===== config.mk =====
export PLATFORM = ihp-sg13g2
export DESIGN_NAME = alu_issue_stage
export DESIGN_NICKNAME = d
export VERILOG_FILES = /design/src/rtl/alu_issue_stage.sv
export SDC_FILE = /design/constraint.sdc
export NUM_CORES = 1
export LEC_CHECK = 0
export BUFFER_PORTS_ARGS = -buffer_cell sg13g2_buf_2
export CAP_MARGIN = 20
export CORE_UTILIZATION = 56
export DETAILED_ROUTE_END_ITERATION = 8
export MAX_ROUTING_LAYER = Metal4
export PLACE_DENSITY = 0.9
export SKIP_LAST_GASP = 1
export SYNTH_ARGS = -nofsm -noshare
export SYNTH_HDL_FRONTEND = slang
export SYNTH_SLANG_ARGS = --single-unit

===== constraint.sdc =====
create_clock -name clk_i -period 1.38 [get_ports clk_i]
set_clock_uncertainty 0.05 [all_clocks]
set_input_delay 0.069 -clock clk_i [delete_from_list [all_inputs] [get_ports clk_i]]
set_output_delay 0.069 -clock clk_i [all_outputs]
set_load 0.01 [all_outputs]

===== src/rtl/alu_issue_stage.sv =====
// ID/EX issue stage: captures decoded instructions, forwards operands and presents
// registered operands to the ALU through a 2-entry skid buffer. Forwarding network is
// compiled in only when BUTTERFLY_FWD_EN is defined.
module alu_issue_stage #(
  parameter int XLEN       = 32,
  parameter int REG_ADDR_W = 5,
  parameter int ALU_OP_W   = 4
) (
  input  logic                  clk_i,
  input  logic                  rst_i,
  input  logic                  flush_i,
  input  logic                  id_valid_i,
  output logic                  id_ready_o,
  input  logic [XLEN-1:0]       id_pc_i,
  input  logic [XLEN-1:0]       id_rs1_data_i,
  input  logic [XLEN-1:0]       id_rs2_data_i,
  input  logic [XLEN-1:0]       id_imm_i,
  input  logic [REG_ADDR_W-1:0] id_rs1_addr_i,
  input  logic [REG_ADDR_W-1:0] id_rs2_addr_i,
  input  logic [REG_ADDR_W-1:0] id_rd_addr_i,
  input  logic                  id_rd_we_i,
  input  logic [ALU_OP_W-1:0]   id_alu_op_i,
  input  logic                  id_op_a_sel_i,
  input  logic                  id_op_b_sel_i,
  input  logic                  fwd_exmem_we_i,
  input  logic [REG_ADDR_W-1:0] fwd_exmem_rd_i,
  input  logic [XLEN-1:0]       fwd_exmem_data_i,
  input  logic                  fwd_memwb_we_i,
  input  logic [REG_ADDR_W-1:0] fwd_memwb_rd_i,
  input  logic [XLEN-1:0]       fwd_memwb_data_i,
  output logic                  ex_valid_o,
  input  logic                  ex_ready_i,
  output logic [XLEN-1:0]       ex_operand_a_o,
  output logic [XLEN-1:0]       ex_operand_b_o,
  output logic [ALU_OP_W-1:0]   ex_alu_op_o,
  output logic [XLEN-1:0]       ex_rs2_data_o,
  output logic [XLEN-1:0]       ex_pc_o,
  output logic [REG_ADDR_W-1:0] ex_rd_addr_o,
  output logic                  ex_rd_we_o,
  output logic [1:0]            dbg_state_o
);

  typedef enum logic [1:0] {
    S_EMPTY = 2'd0,
    S_ONE   = 2'd1,
    S_TWO   = 2'd2
  } state_t;

  typedef struct packed {
    logic [XLEN-1:0]       op_a;
    logic [XLEN-1:0]       op_b;
    logic [XLEN-1:0]       rs2;
    logic [XLEN-1:0]       pc;
    logic [ALU_OP_W-1:0]   alu_op;
    logic [REG_ADDR_W-1:0] rd;
    logic                  rd_we;
  } entry_t;

  state_t          state;
  entry_t          main_q;
  entry_t          skid_q;
  entry_t          in_entry;
  logic            accept;
  logic            consume;
  logic [XLEN-1:0] fwd_rs1;
  logic [XLEN-1:0] fwd_rs2;

  // Handshake: valid never waits on ready, ready never depends on ex_ready_i.
  // Accept = id_valid_i & id_ready_o; consume = ex_valid_o & ex_ready_i.
  assign id_ready_o  = (state != S_TWO);
  assign ex_valid_o  = (state != S_EMPTY);
  assign accept      = id_valid_i & id_ready_o;
  assign consume     = ex_valid_o & ex_ready_i;
  assign dbg_state_o = state;

`ifdef BUTTERFLY_FWD_EN
  // EX/MEM is the younger result, so it wins over MEM/WB; x0 is hardwired zero.
  function automatic logic [XLEN-1:0] fwd_pick(
    input logic [REG_ADDR_W-1:0] addr,
    input logic [XLEN-1:0]       rf_data,
    input logic                  exmem_we,
    input logic [REG_ADDR_W-1:0] exmem_rd,
    input logic [XLEN-1:0]       exmem_data,
    input logic                  memwb_we,
    input logic [REG_ADDR_W-1:0] memwb_rd,
    input logic [XLEN-1:0]       memwb_data
  );
    logic [XLEN-1:0] res;
    res = rf_data;
    if (addr != '0) begin
      if (exmem_we && (exmem_rd == addr)) begin
        res = exmem_data;
      end else if (memwb_we && (memwb_rd == addr)) begin
        res = memwb_data;
      end
    end
    return res;
  endfunction

  always_comb begin
    fwd_rs1 = fwd_pick(id_rs1_addr_i, id_rs1_data_i,
                       fwd_exmem_we_i, fwd_exmem_rd_i, fwd_exmem_data_i,
                       fwd_memwb_we_i, fwd_memwb_rd_i, fwd_memwb_data_i);
    fwd_rs2 = fwd_pick(id_rs2_addr_i, id_rs2_data_i,
                       fwd_exmem_we_i, fwd_exmem_rd_i, fwd_exmem_data_i,
                       fwd_memwb_we_i, fwd_memwb_rd_i, fwd_memwb_data_i);
  end
`else
  // Hazards are stalled upstream; bypass inputs and register indices are not needed.
  logic unused_fwd;
  assign unused_fwd = ^{fwd_exmem_we_i, fwd_exmem_rd_i, fwd_exmem_data_i,
                        fwd_memwb_we_i, fwd_memwb_rd_i, fwd_memwb_data_i,
                        id_rs1_addr_i, id_rs2_addr_i};

  always_comb begin
    fwd_rs1 = id_rs1_data_i;
    fwd_rs2 = id_rs2_data_i;
  end
`endif

  always_comb begin
    in_entry        = '0;
    in_entry.op_a   = id_op_a_sel_i ? id_pc_i  : fwd_rs1;
    in_entry.op_b   = id_op_b_sel_i ? id_imm_i : fwd_rs2;
    in_entry.rs2    = fwd_rs2;
    in_entry.pc     = id_pc_i;
    in_entry.alu_op = id_alu_op_i;
    in_entry.rd     = id_rd_addr_i;
    in_entry.rd_we  = id_rd_we_i;
  end

  // Main register drives EX; skid only fills when main is held and a new one arrives.
  always_ff @(posedge clk_i) begin
    if (rst_i) begin
      state  <= S_EMPTY;
      main_q <= '0;
      skid_q <= '0;
    end else if (flush_i) begin
      state <= S_EMPTY;
    end else begin
      case (state)
        S_EMPTY: begin
          if (accept) begin
            main_q <= in_entry;
            state  <= S_ONE;
          end
        end
        S_ONE: begin
          if (accept && consume) begin
            main_q <= in_entry;
          end else if (accept) begin
            skid_q <= in_entry;
            state  <= S_TWO;
          end else if (consume) begin
            state <= S_EMPTY;
          end
        end
        S_TWO: begin
          if (consume) begin
            main_q <= skid_q;
            state  <= S_ONE;
          end
        end
        default: state <= S_EMPTY;
      endcase
    end
  end

  assign ex_operand_a_o = main_q.op_a;
  assign ex_operand_b_o = main_q.op_b;
  assign ex_alu_op_o    = main_q.alu_op;
  assign ex_rs2_data_o  = main_q.rs2;
  assign ex_pc_o        = main_q.pc;
  assign ex_rd_addr_o   = main_q.rd;
  assign ex_rd_we_o     = main_q.rd_we;

endmodule


==> flow_summary_export.csv, run 1 <==
group,metric,value,unit
synthesis,ys_top_cells_by_count,"278 x dfrbpq_1, 191 x mux2_1, 163 x nor3_1",
synthesis,synth_comb_area_leader,"simple AND/OR/NAND/NOR gates",
synthesis,synth_mux_area_share,13.1,%
clocking,cts-root-buf,"buf_8",
synthesis,synth_compound_area_share,10.4,%
cells_and_area,drive_gt1_share,30.9,%
detailed_routing,wl_metal3,27.0,mm
synthesis,seq_area_frac_synth,48.3,%
synthesis,syn_inst,1484,
cells_and_area,diodes,0,
floorplan,ios,373,
synthesis,synth.distinct_cells,30,
outcome,outcome,"finished, final reports clean",
synthesis,syn_avg_cell_area,19.0,sq um
synthesis,ys.flop_type,"dfrbpq_1",
sta,finalCritPeriodShare,97.7,%
clocking,cts_buffers,44,
clocking,cts.sinks,278,
placement,pre_cts_ws,0.0274,ns
detailed_routing,viasPerCell,6.04,
cells_and_area,fin_nets,2513,
grt,grt_pass1_wl,105,mm
sta,drv_slew,0,
synthesis,synth-simple-area-share,19.4,%
placement,dp_hpwl,49.8,mm
placement,gp_congestion,0.696,
sta,fmax,742,MHz
run,cap_violations,0,
setup_path,crit_fanout,8,
cells_and_area,multi_input_area,0.0121,sq mm
setup_path,critPathRequiredTime,1.48,ns
setup_path,r2r_start,"dbg_state_o[0]",
placement,place_area,0.0332,sq mm
detailed_routing,wirelength,68.4,mm
sta,rsz0062_at_grt,"no",
power,peakVddDrop,8420,uV
power,leakage,1160,nW
synthesis,ys_ff_latch,278,
detailed_routing,vias,13800,
floorplan,start_util,56.5,%
setup_path,worstSetupStartpointType,"input port",
sta,fin_setup_tns,0,ns
sta,setup_slack,0.0324,ns
clocking,clk_path_buf_depth,3,
detailed_routing,route.detailed.drc,0,
detailed_routing,wirelength_metal2,37.7,mm
cells_and_area,regArea,0.0136,sq mm
cells_and_area,areaGrowthSynthToFinish,29.5,%
setup_path,crit_type,"in2reg",
floorplan,die-area,0.0673,sq mm
synthesis,yosysTopAreaCell,"dfrbpq_1",
placement,port_buffers,286,
floorplan,die_h,259,um
power,powerDensity,560,mW/mm^2
synthesis,synth_warnings,1,
sta,max_slew.worst_pin.slew,0.268,ns
sta,final-hold-violation-count,0,
min_path,min-delay-start,"rst_i",
detailed_routing,ant_nets,0,
floorplan,die_w,259,um
clocking,cts_tree,"done",
floorplan,std_cell_rows,59,
synthesis,netlist_top_cells_area,"dfrbpq_1 48%, mux2_1 12%, nor3_1 5.2%",
floorplan,nWellTaps,0,
sta,drv_fanout,0,
sta,slew_headroom,89.3,%
synthesis,netlist_area,0.0282,sq mm
cells_and_area,final_core_util,73.1,%
sta,setup_violations,0,
grt,antenna_found_initial,0,
clocking,cts.htree.levels,3,
detailed_routing,drt-initial-drc-count,1096,
setup_path,cp-end-kind,"flip-flop",
clocking,cts.reportedPaths.clkPinSlew,0.03,ns
synthesis,synth_xor_xnor_area_share,0,%
synthesis,netlist.area_leader.share,48.3,%
detailed_routing,avgRoutedWirePerCell,29.9,um
setup_path,arrival,1.45,ns
grt,grt_overflow,0,
detailed_routing,wl_metal4,3.62,mm
floorplan,core_area,0.0500,sq mm
sta,whs,0.0239,ns
grt,grt_pass1_vias,14200,
setup_path,startpoint,"ex_ready_i",
cells_and_area,fin_area,0.0365,sq mm
cells_and_area,n_fill_cell,1985,
grt,grt_usage,18.0,%
clocking,clock_latency,0.31,ns
min_path,min_path_type,"in2reg",
grt,grt_max_degree,9,
sta,period_needed,1.35,ns
synthesis,synth.most_common_cell,"dfrbpq_1",
detailed_routing,drtPass1Iterations,5,
[cell families after synthesis]
family / Yosys count
flip-flops: 278
AND/OR/NAND/NOR: 568
buffers and inverters: 154
other: 1
AO/OA/AOI/OAI: 281
multiplexers: 202
[registers in the layout, indices dropped and copies added (netlist names)]
signal,flops
dbg_state_o,2
ex_alu_op_o,4
ex_operand_a_o,32
ex_operand_b_o,32
ex_pc_o,32
ex_rd_addr_o,5
ex_rd_we_o,1
ex_rs2_data_o,32
skid_q,138
[layer usage]
layer | share of wire (%) | vias up | track usage (%)
Metal4 | 5.3 | 0 | 0.778
Metal5 | 0 | - | -
Metal1 | - | 6736 | -
Metal2 | 55 | 6502 | 34.9
Metal3 | 40 | 565 | 18.2
[path summary, 6_finish.rpt]
check                    to  slack, ns  cells past startpoint
max              ex_pc_o[0]       0.03                      9
min              skid_q[71]       0.02                      3
max reg2reg      ex_pc_o[0]       0.05                      8
min reg2reg  ex_alu_op_o[2]       0.24                      2
[cells in the final DEF, fill, tap and decap left out, types with 65 or more instances in the layout]
| cell type | instances |
|---|---|
| nand3_1 | 65 |
| a21oi_2 | 70 |
| o21ai_1 | 66 |
| nor3_1 | 155 |
| tiehi | 278 |
| a21oi_1 | 144 |
| buf_1 | 159 |
| buf_2 | 330 |
| dfrbpq_1 | 277 |
| nand2_2 | 70 |
| nand2_1 | 81 |
| nor2_1 | 78 |
| mux2_1 | 191 |
| dlygate4sd3_1 | 75 |
[worst max-delay path, stage by stage]
cell and delay [ns]:
dlygate4sd3_1 0.38, buf_2 0.11, nand2b_2 0.13, a22oi_1 0.16
buf_8 0.14, buf_8 0.09, buf_2 0.12, nor3_1 0.09
nor3_1 0.15
[final cells by class]
type / instances / area share [%]
flip-flops and latches: 278 / 37.3
multi-input cells: 1051 / 33.2
repair buffers: 627 / 18.4
clock buffers: 49 / 5.55
tie cells: 278 / 5.52
inverters: 2 / 0.0348
clock inverters: 1 / 0.0199
[through the flow]
step	instances	power, mW
floorplan	1761	12.5
global placement	2159	13.1
detailed placement	2159	13.2
CTS	2285	20.4
global route	2286	20.9
finish	2286	20.5
[power by group]
group          total, mW  switching, mW  internal, mW
Sequential          11.4          0.121          11.3
Clock               7.13           2.45          4.68
Combinational       1.93           1.04         0.890
[timing repair]
action	in CTS	in global routing
hold endpoints to repair	75	0
resized for setup	1	16
hold buffers	75	0
endpoints found under the setup margin	1	28
setup buffers	1	1
pin swaps	1	3
No activity file was read; power rests on OpenSTA's default activity.
==> run 2: changes to the inputs <==
==> constraint.sdc (replaced) <==
create_clock -name clk_i -period 1.38 [get_ports clk_i]
set_clock_uncertainty 0.05 [all_clocks]
set_input_delay 0.069 -clock clk_i [delete_from_list [all_inputs] [get_ports clk_i]]
set_output_delay 0.069 -clock clk_i [all_outputs]
set_load 0.05 [all_outputs]
==> run 2 against run 1 <==
The run now ends with setup timing unresolved. Final area about the same. Critical endpoint unchanged. Sequential cell count is the same. Cell count unchanged. Utilization about the same. Count of clock-buffer cells in the layout unchanged. Setup slack got worse by 0.054 ns. Clock power about the same. Critical path depth unchanged. Sequential share of layout area about the same. Fmax is 3.8% lower. Largest power group unchanged. Critical path type unchanged.
==> flow_summary_export.csv, run 2 (synthesized netlist as in run 1, its figures left out) <==
group,metric,value,unit
floorplan,die_w,259,um
clocking,cts-root-buf,"buf_8",
outcome,outcome,"complete, but fails checks",
clocking,cts.sinks,278,
power,peakVddDrop,8430,uV
floorplan,std_cell_rows,59,
clocking,clk_path_buf_depth,3,
detailed_routing,avgRoutedWirePerCell,30.0,um
setup_path,arrival,1.50,ns
clocking,clock_latency,0.31,ns
floorplan,die_h,259,um
detailed_routing,wl_metal3,27.0,mm
sta,drv_slew,0,
grt,grt_pass1_vias,14200,
floorplan,core_area,0.0500,sq mm
detailed_routing,wirelength,68.6,mm
min_path,min_path_type,"in2reg",
cells_and_area,most-common-layout-cells,"330 x buf_2, 278 x tiehi, 277 x dfrbpq_1",
detailed_routing,viasPerCell,6.06,
placement,port_buffers,286,
setup_path,r2r_start,"dbg_state_o[0]",
run,cap_violations,0,
grt,grt_overflow,0,
cells_and_area,areaGrowthSynthToFinish,29.4,%
detailed_routing,wl_metal4,3.73,mm
power,powerDensity,570,mW/mm^2
setup_path,crit_type,"in2reg",
detailed_routing,route.detailed.drc,0,
floorplan,start_util,56.5,%
grt,grt_max_degree,9,
floorplan,die-area,0.0673,sq mm
setup_path,r2r_slack,0.01,ns
setup_path,cp-end-kind,"flip-flop",
grt,grt_pass1_wl,105,mm
cells_and_area,fin_nets,2513,
grt,antenna_found_initial,0,
setup_path,cpMaxStageDelayCell,"dlygate4sd3_1",
setup_path,startpoint,"ex_ready_i",
placement,dp.cells,2159,
detailed_routing,vias,13900,
sta,setup_slack,-0.0212,ns
floorplan,nWellTaps,0,
cells_and_area,largest-register,"skid_q",
cells_and_area,n_fill_cell,1984,
setup_path,worstSetupStartpointType,"input port",
cells_and_area,largest_register_ffs,138,
cells_and_area,diodes,0,
clocking,cts_tree,"done",
grt,use_metal4,0.778,%
detailed_routing,ant_nets,0,
sta,period_needed,1.40,ns
grt,gr-usage-metal3,18.2,%
cells_and_area,layoutNonFillerInstCount,2286,
detailed_routing,wirelength_metal2,37.8,mm
grt,globalRoutemetal2Util,34.9,%
sta,setup_violations,1,
clocking,cts_buffers,44,
sta,fmax,714,MHz
setup_path,path_cells,"dlygate4sd3_1 -> buf_2 -> nand2b_2 -> a22oi_1 -> buf_8 -> buf_8 -> buf_2 -> nor3_1 -> nor3_1",
sta,slew_headroom,88.9,%
detailed_routing,drtPass1Iterations,4,
sta,whs,0.0290,ns
outcome,violations,"setup timing",
min_path,min-delay-start,"rst_i",
sta,fin_setup_tns,-0.0212,ns
detailed_routing,drt-initial-drc-count,996,
placement,dp_hpwl,49.8,mm
setup_path,worst_path_largest_cell_delay,0.39,ns
sta,final-hold-violation-count,0,
setup_path,crit_fanout,8,
cells_and_area,drive_gt1_share,30.8,%
sta,max_slew.worst_pin.slew,0.278,ns
clocking,cts.reportedPaths.clkPinSlew,0.03,ns
placement,gp_congestion,0.696,
grt,busiest_layer,"Metal2",
sta,drv_fanout,0,
grt,grt_usage,18.0,%
clocking,cts.htree.levels,3,
floorplan,ios,373,
sta,finalCritPeriodShare,102,%
setup_path,critPathRequiredTime,1.48,ns
cells_and_area,final_common_cell,"buf_2",
power,leakage,1160,nW
==> run 2: changes by cell type in the layout (fill, tap and decap cells not counted) <==
cell | previous run | this run
nand2b_2 | 2 | 3
nand2b_1 | 1 | 0
nor3_1 | 155 | 158
nor3_2 | 59 | 56
==> run 2: cell type report <==
type                            instances  area (sq um)  share of cell area (%)
Sequential cell                       278         13600                    37.3
Multi-Input combinational cell       1051         12100                    33.2
Timing Repair Buffer                  627          6700                    18.4
Clock buffer                           49          2030                    5.55
Tie cell                              278          2020                    5.53
Inverter                                2          12.7                  0.0348
Clock inverter                          1          7.26                  0.0199
==> run 2: timing repair <==
item | in CTS | in global routing
setup buffers | 1 | 1
setup endpoints to repair | 1 | 28
hold endpoints to repair | 75 | 0
hold buffers | 75 | 0
pin swaps | 1 | 1
gates resized for setup | 1 | 14
==> run 2: per-stage QoR <==
step / util, % / worst slack [ns] / power [mW] / area, sq um
2_1_floorplan: - / 0.0440 / 12.8 / 30200
3_3_place_gp: 66.4 / 0.0967 / 13.5 / 33200
3_5_place_dp: 66.4 / 0.0274 / 13.5 / 33200
4_1_cts: 72.9 / 0.00693 / 20.7 / 36500
5_1_grt: 73.0 / -0.00898 / 21.3 / 36500
6_report: 73.0 / -0.0212 / 20.8 / 36500
==> run 2: critical path: cells and delay by family <==
family	cells	cell delay (ns)
compound gates	1	0.18
buf+inv	5	0.86
simple gates	3	0.38
==> run 2: worst paths after layout <==
check | endpoint | cells past startpoint
worst max-delay path | ex_pc_o[0] | 9
worst min register to register | ex_alu_op_o[2] | 2
worst max register to register | ex_pc_o[0] | 8
worst min-delay path | skid_q[71] | 3
==> run 2: per-layer routing <==
metal,vias up,share of wire [%]
Metal1,6736,-
Metal2,6529,55
Metal3,598,39
Metal4,0,5.4
Metal5,-,0
==> run 2: power breakdown <==
group,internal [mW],switching [mW]
Combinational,0.898,1.38
Sequential,11.3,0.121
Clock,4.68,2.45
==> run 3: changes to the inputs <==
--- a/config.mk
+++ b/config.mk
@@ -10,7 +10,7 @@
 export CORE_UTILIZATION = 56
 export DETAILED_ROUTE_END_ITERATION = 8
 export MAX_ROUTING_LAYER = Metal4
-export PLACE_DENSITY = 0.9
+export PLACE_DENSITY = 0.89
 export SKIP_LAST_GASP = 1
 export SYNTH_ARGS = -nofsm -noshare
 export SYNTH_HDL_FRONTEND = slang
==> run 3 against run 2 <==
The run now ends clean. Sequential cell count is the same. First-iteration DRC count rose by 3.7%. Non-clock buffer count rose by 8. Die area is the same. Sequential share of layout area rose by 0.059 points. Global-route usage is 0.19 points lower. Count of clock-buffer cells in the layout stayed put. Via count decreased by 0.40%. Clock power about the same. Setup slack better by 0.041 ns. Utilization decreased by 0.11 points. Largest cell class unchanged.
==> flow_summary_export.csv, run 3 (synthesized netlist as in run 1, its figures left out) <==
group,metric,value,unit
outcome,outcome,"finished, final reports clean",
floorplan,die-area,0.0673,sq mm
clocking,cts_tree,"done",
sta,fmax,735,MHz
sta,drv_slew,0,
sta,rsz0062_at_grt,"yes",
grt,grt_overflow,0,
sta,whs,0.0321,ns
power,leakage,1160,nW
floorplan,start_util,56.5,%
setup_path,critPathMostFrequentCell,"buf_8",
setup_path,cpMaxStageDelayCell,"dlygate4sd3_1",
clocking,cts_buffers,44,
cells_and_area,layoutNonFillerInstCount,2294,
clocking,clock_latency,0.30,ns
cells_and_area,areaGrowthSynthToFinish,29.2,%
clocking,cts.sinks,278,
floorplan,core_area,0.0500,sq mm
cells_and_area,drive_gt1_share,30.9,%
floorplan,die_h,259,um
clocking,clk_path_buf_depth,3,
floorplan,std_cell_rows,59,
placement,port_buffers,286,
detailed_routing,vias,13800,
setup_path,worst_path_dominant_cell_family,"buffers and inverters",
setup_path,worst_path_largest_cell_delay,0.39,ns
grt,grt_max_degree,9,
detailed_routing,route.detailed.drc,0,
setup_path,path_cells,"dlygate4sd3_1 -> buf_2 -> nand2b_2 -> a22oi_1 -> buf_8 -> buf_4 -> buf_8 -> nor3_1 -> nor3_2",
run,cap_violations,0,
setup_path,crit_fanout,8,
cells_and_area,final_common_cell,"buf_2",
setup_path,critPathRequiredTime,1.48,ns
clocking,cts.htree.levels,3,
placement,gp_congestion,0.700,
detailed_routing,viasPerCell,6.02,
placement,dp.cells,2163,
power,peakVddDrop,11700,uV
sta,final-hold-violation-count,0,
grt,grt_pass1_vias,14000,
detailed_routing,wirelength,67.9,mm
detailed_routing,ant_nets,0,
grt,antenna_found_initial,0,
power,powerDensity,571,mW/mm^2
floorplan,nWellTaps,0,
detailed_routing,drtPass1Iterations,5,
sta,drv_fanout,0,
sta,setup_violations,0,
min_path,min_path_type,"in2reg",
setup_path,cp-end-kind,"flip-flop",
placement,place_area,0.0330,sq mm
cells_and_area,fin_area,0.0365,sq mm
cells_and_area,most-common-layout-cells,"339 x buf_2, 278 x tiehi, 276 x dfrbpq_1",
clocking,cts-root-buf,"buf_8",
grt,grt_pass1_wl,103,mm
cells_and_area,largest_register_ffs,138,
floorplan,ios,373,
cells_and_area,diodes,0,
cells_and_area,n_fill_cell,1988,
cells_and_area,fin_nets,2521,
sta,slew_headroom,88.3,%
setup_path,crit_type,"in2reg",
setup_path,worstSetupStartpointType,"input port",
setup_path,arrival,1.46,ns
cells_and_area,largest-register,"skid_q",
floorplan,die_w,259,um
clocking,cts.reportedPaths.clkPinSlew,0.03,ns
detailed_routing,avgRoutedWirePerCell,29.6,um
grt,grt_usage,17.8,%
placement,dp_hpwl,49.5,mm
setup_path,path_buf_inv,5,
sta,finalCritPeriodShare,98.6,%
sta,max_slew.worst_pin.slew,0.293,ns
detailed_routing,drt-initial-drc-count,1033,
sta,period_needed,1.36,ns
run 3: final timing paths:
path	from	end	slack, ns	cells after the start
worst max-delay path	ex_ready_i	ex_rs2_data_o[14]	0.02	9
worst min register to register	ex_rs2_data_o[16]	ex_rs2_data_o[16]	0.24	2
worst min-delay path	id_valid_i	dbg_state_o[0]	0.03	4
worst max register to register	dbg_state_o[1]	ex_rs2_data_o[31]	0.03	7
run 3: where the power goes:
group | switching, mW | total (mW) | internal, mW
sequential | 0.115 | 11.4 | 11.3
combinational | 1.38 | 2.28 | 0.902
clock | 2.46 | 7.14 | 4.68
total | 3.95 | 20.8 | 16.9
run 3: timing repair:
action                                  in CTS  in global routing
endpoints found under the hold margin       77                  0
gates resized for setup                      1                 19
setup buffers                                0                  4
pin swaps                                    1                  6
hold buffers                                77                  0
endpoints found under the setup margin       1                 71
run 3: area by class of cell:
cell class	count	area (sq um)	share of cell area, %
Sequential cell	278	13600	37.4
Multi-Input combinational cell	1051	12200	33.3
Timing Repair Buffer	635	6620	18.2
Clock buffer	49	2030	5.56
Tie cell	278	2020	5.53
Inverter	2	12.7	0.0348
Clock inverter	1	7.26	0.0199
run 3: stage by stage:
step | worst slack [ns] | total power [mW] | TNS [ns] | utilization [%]
floorplan | 0.0440 | 12.8 | 0 | -
global placement | 0.0997 | 13.5 | 0 | 66.0
detailed placement | -0.00434 | 13.5 | -0.00434 | 66.0
CTS | 0.00502 | 20.7 | 0 | 72.6
global route | -0.0296 | 21.3 | -0.248 | 72.9
finish | 0.0193 | 20.8 | 0 | 72.9
run 3: routing by layer:
| layer | global-route usage [%] | routed length, um | up-vias |
|---|---|---|---|
| Metal3 | 17.9 | 26900 | 650 |
| Metal1 | - | - | 6745 |
| Metal2 | 34.0 | 36000 | 6413 |
| Metal5 | - | 0 | - |
| Metal4 | 1.46 | 5020 | 0 |
run 3: worst min-delay path: cells and delay by family:
kind                   cells  cell delay, ns
AOI/OAI and AO/OA          2            0.16
buffers and inverters      1            0.08
and+or+nand+nor            1            0.04
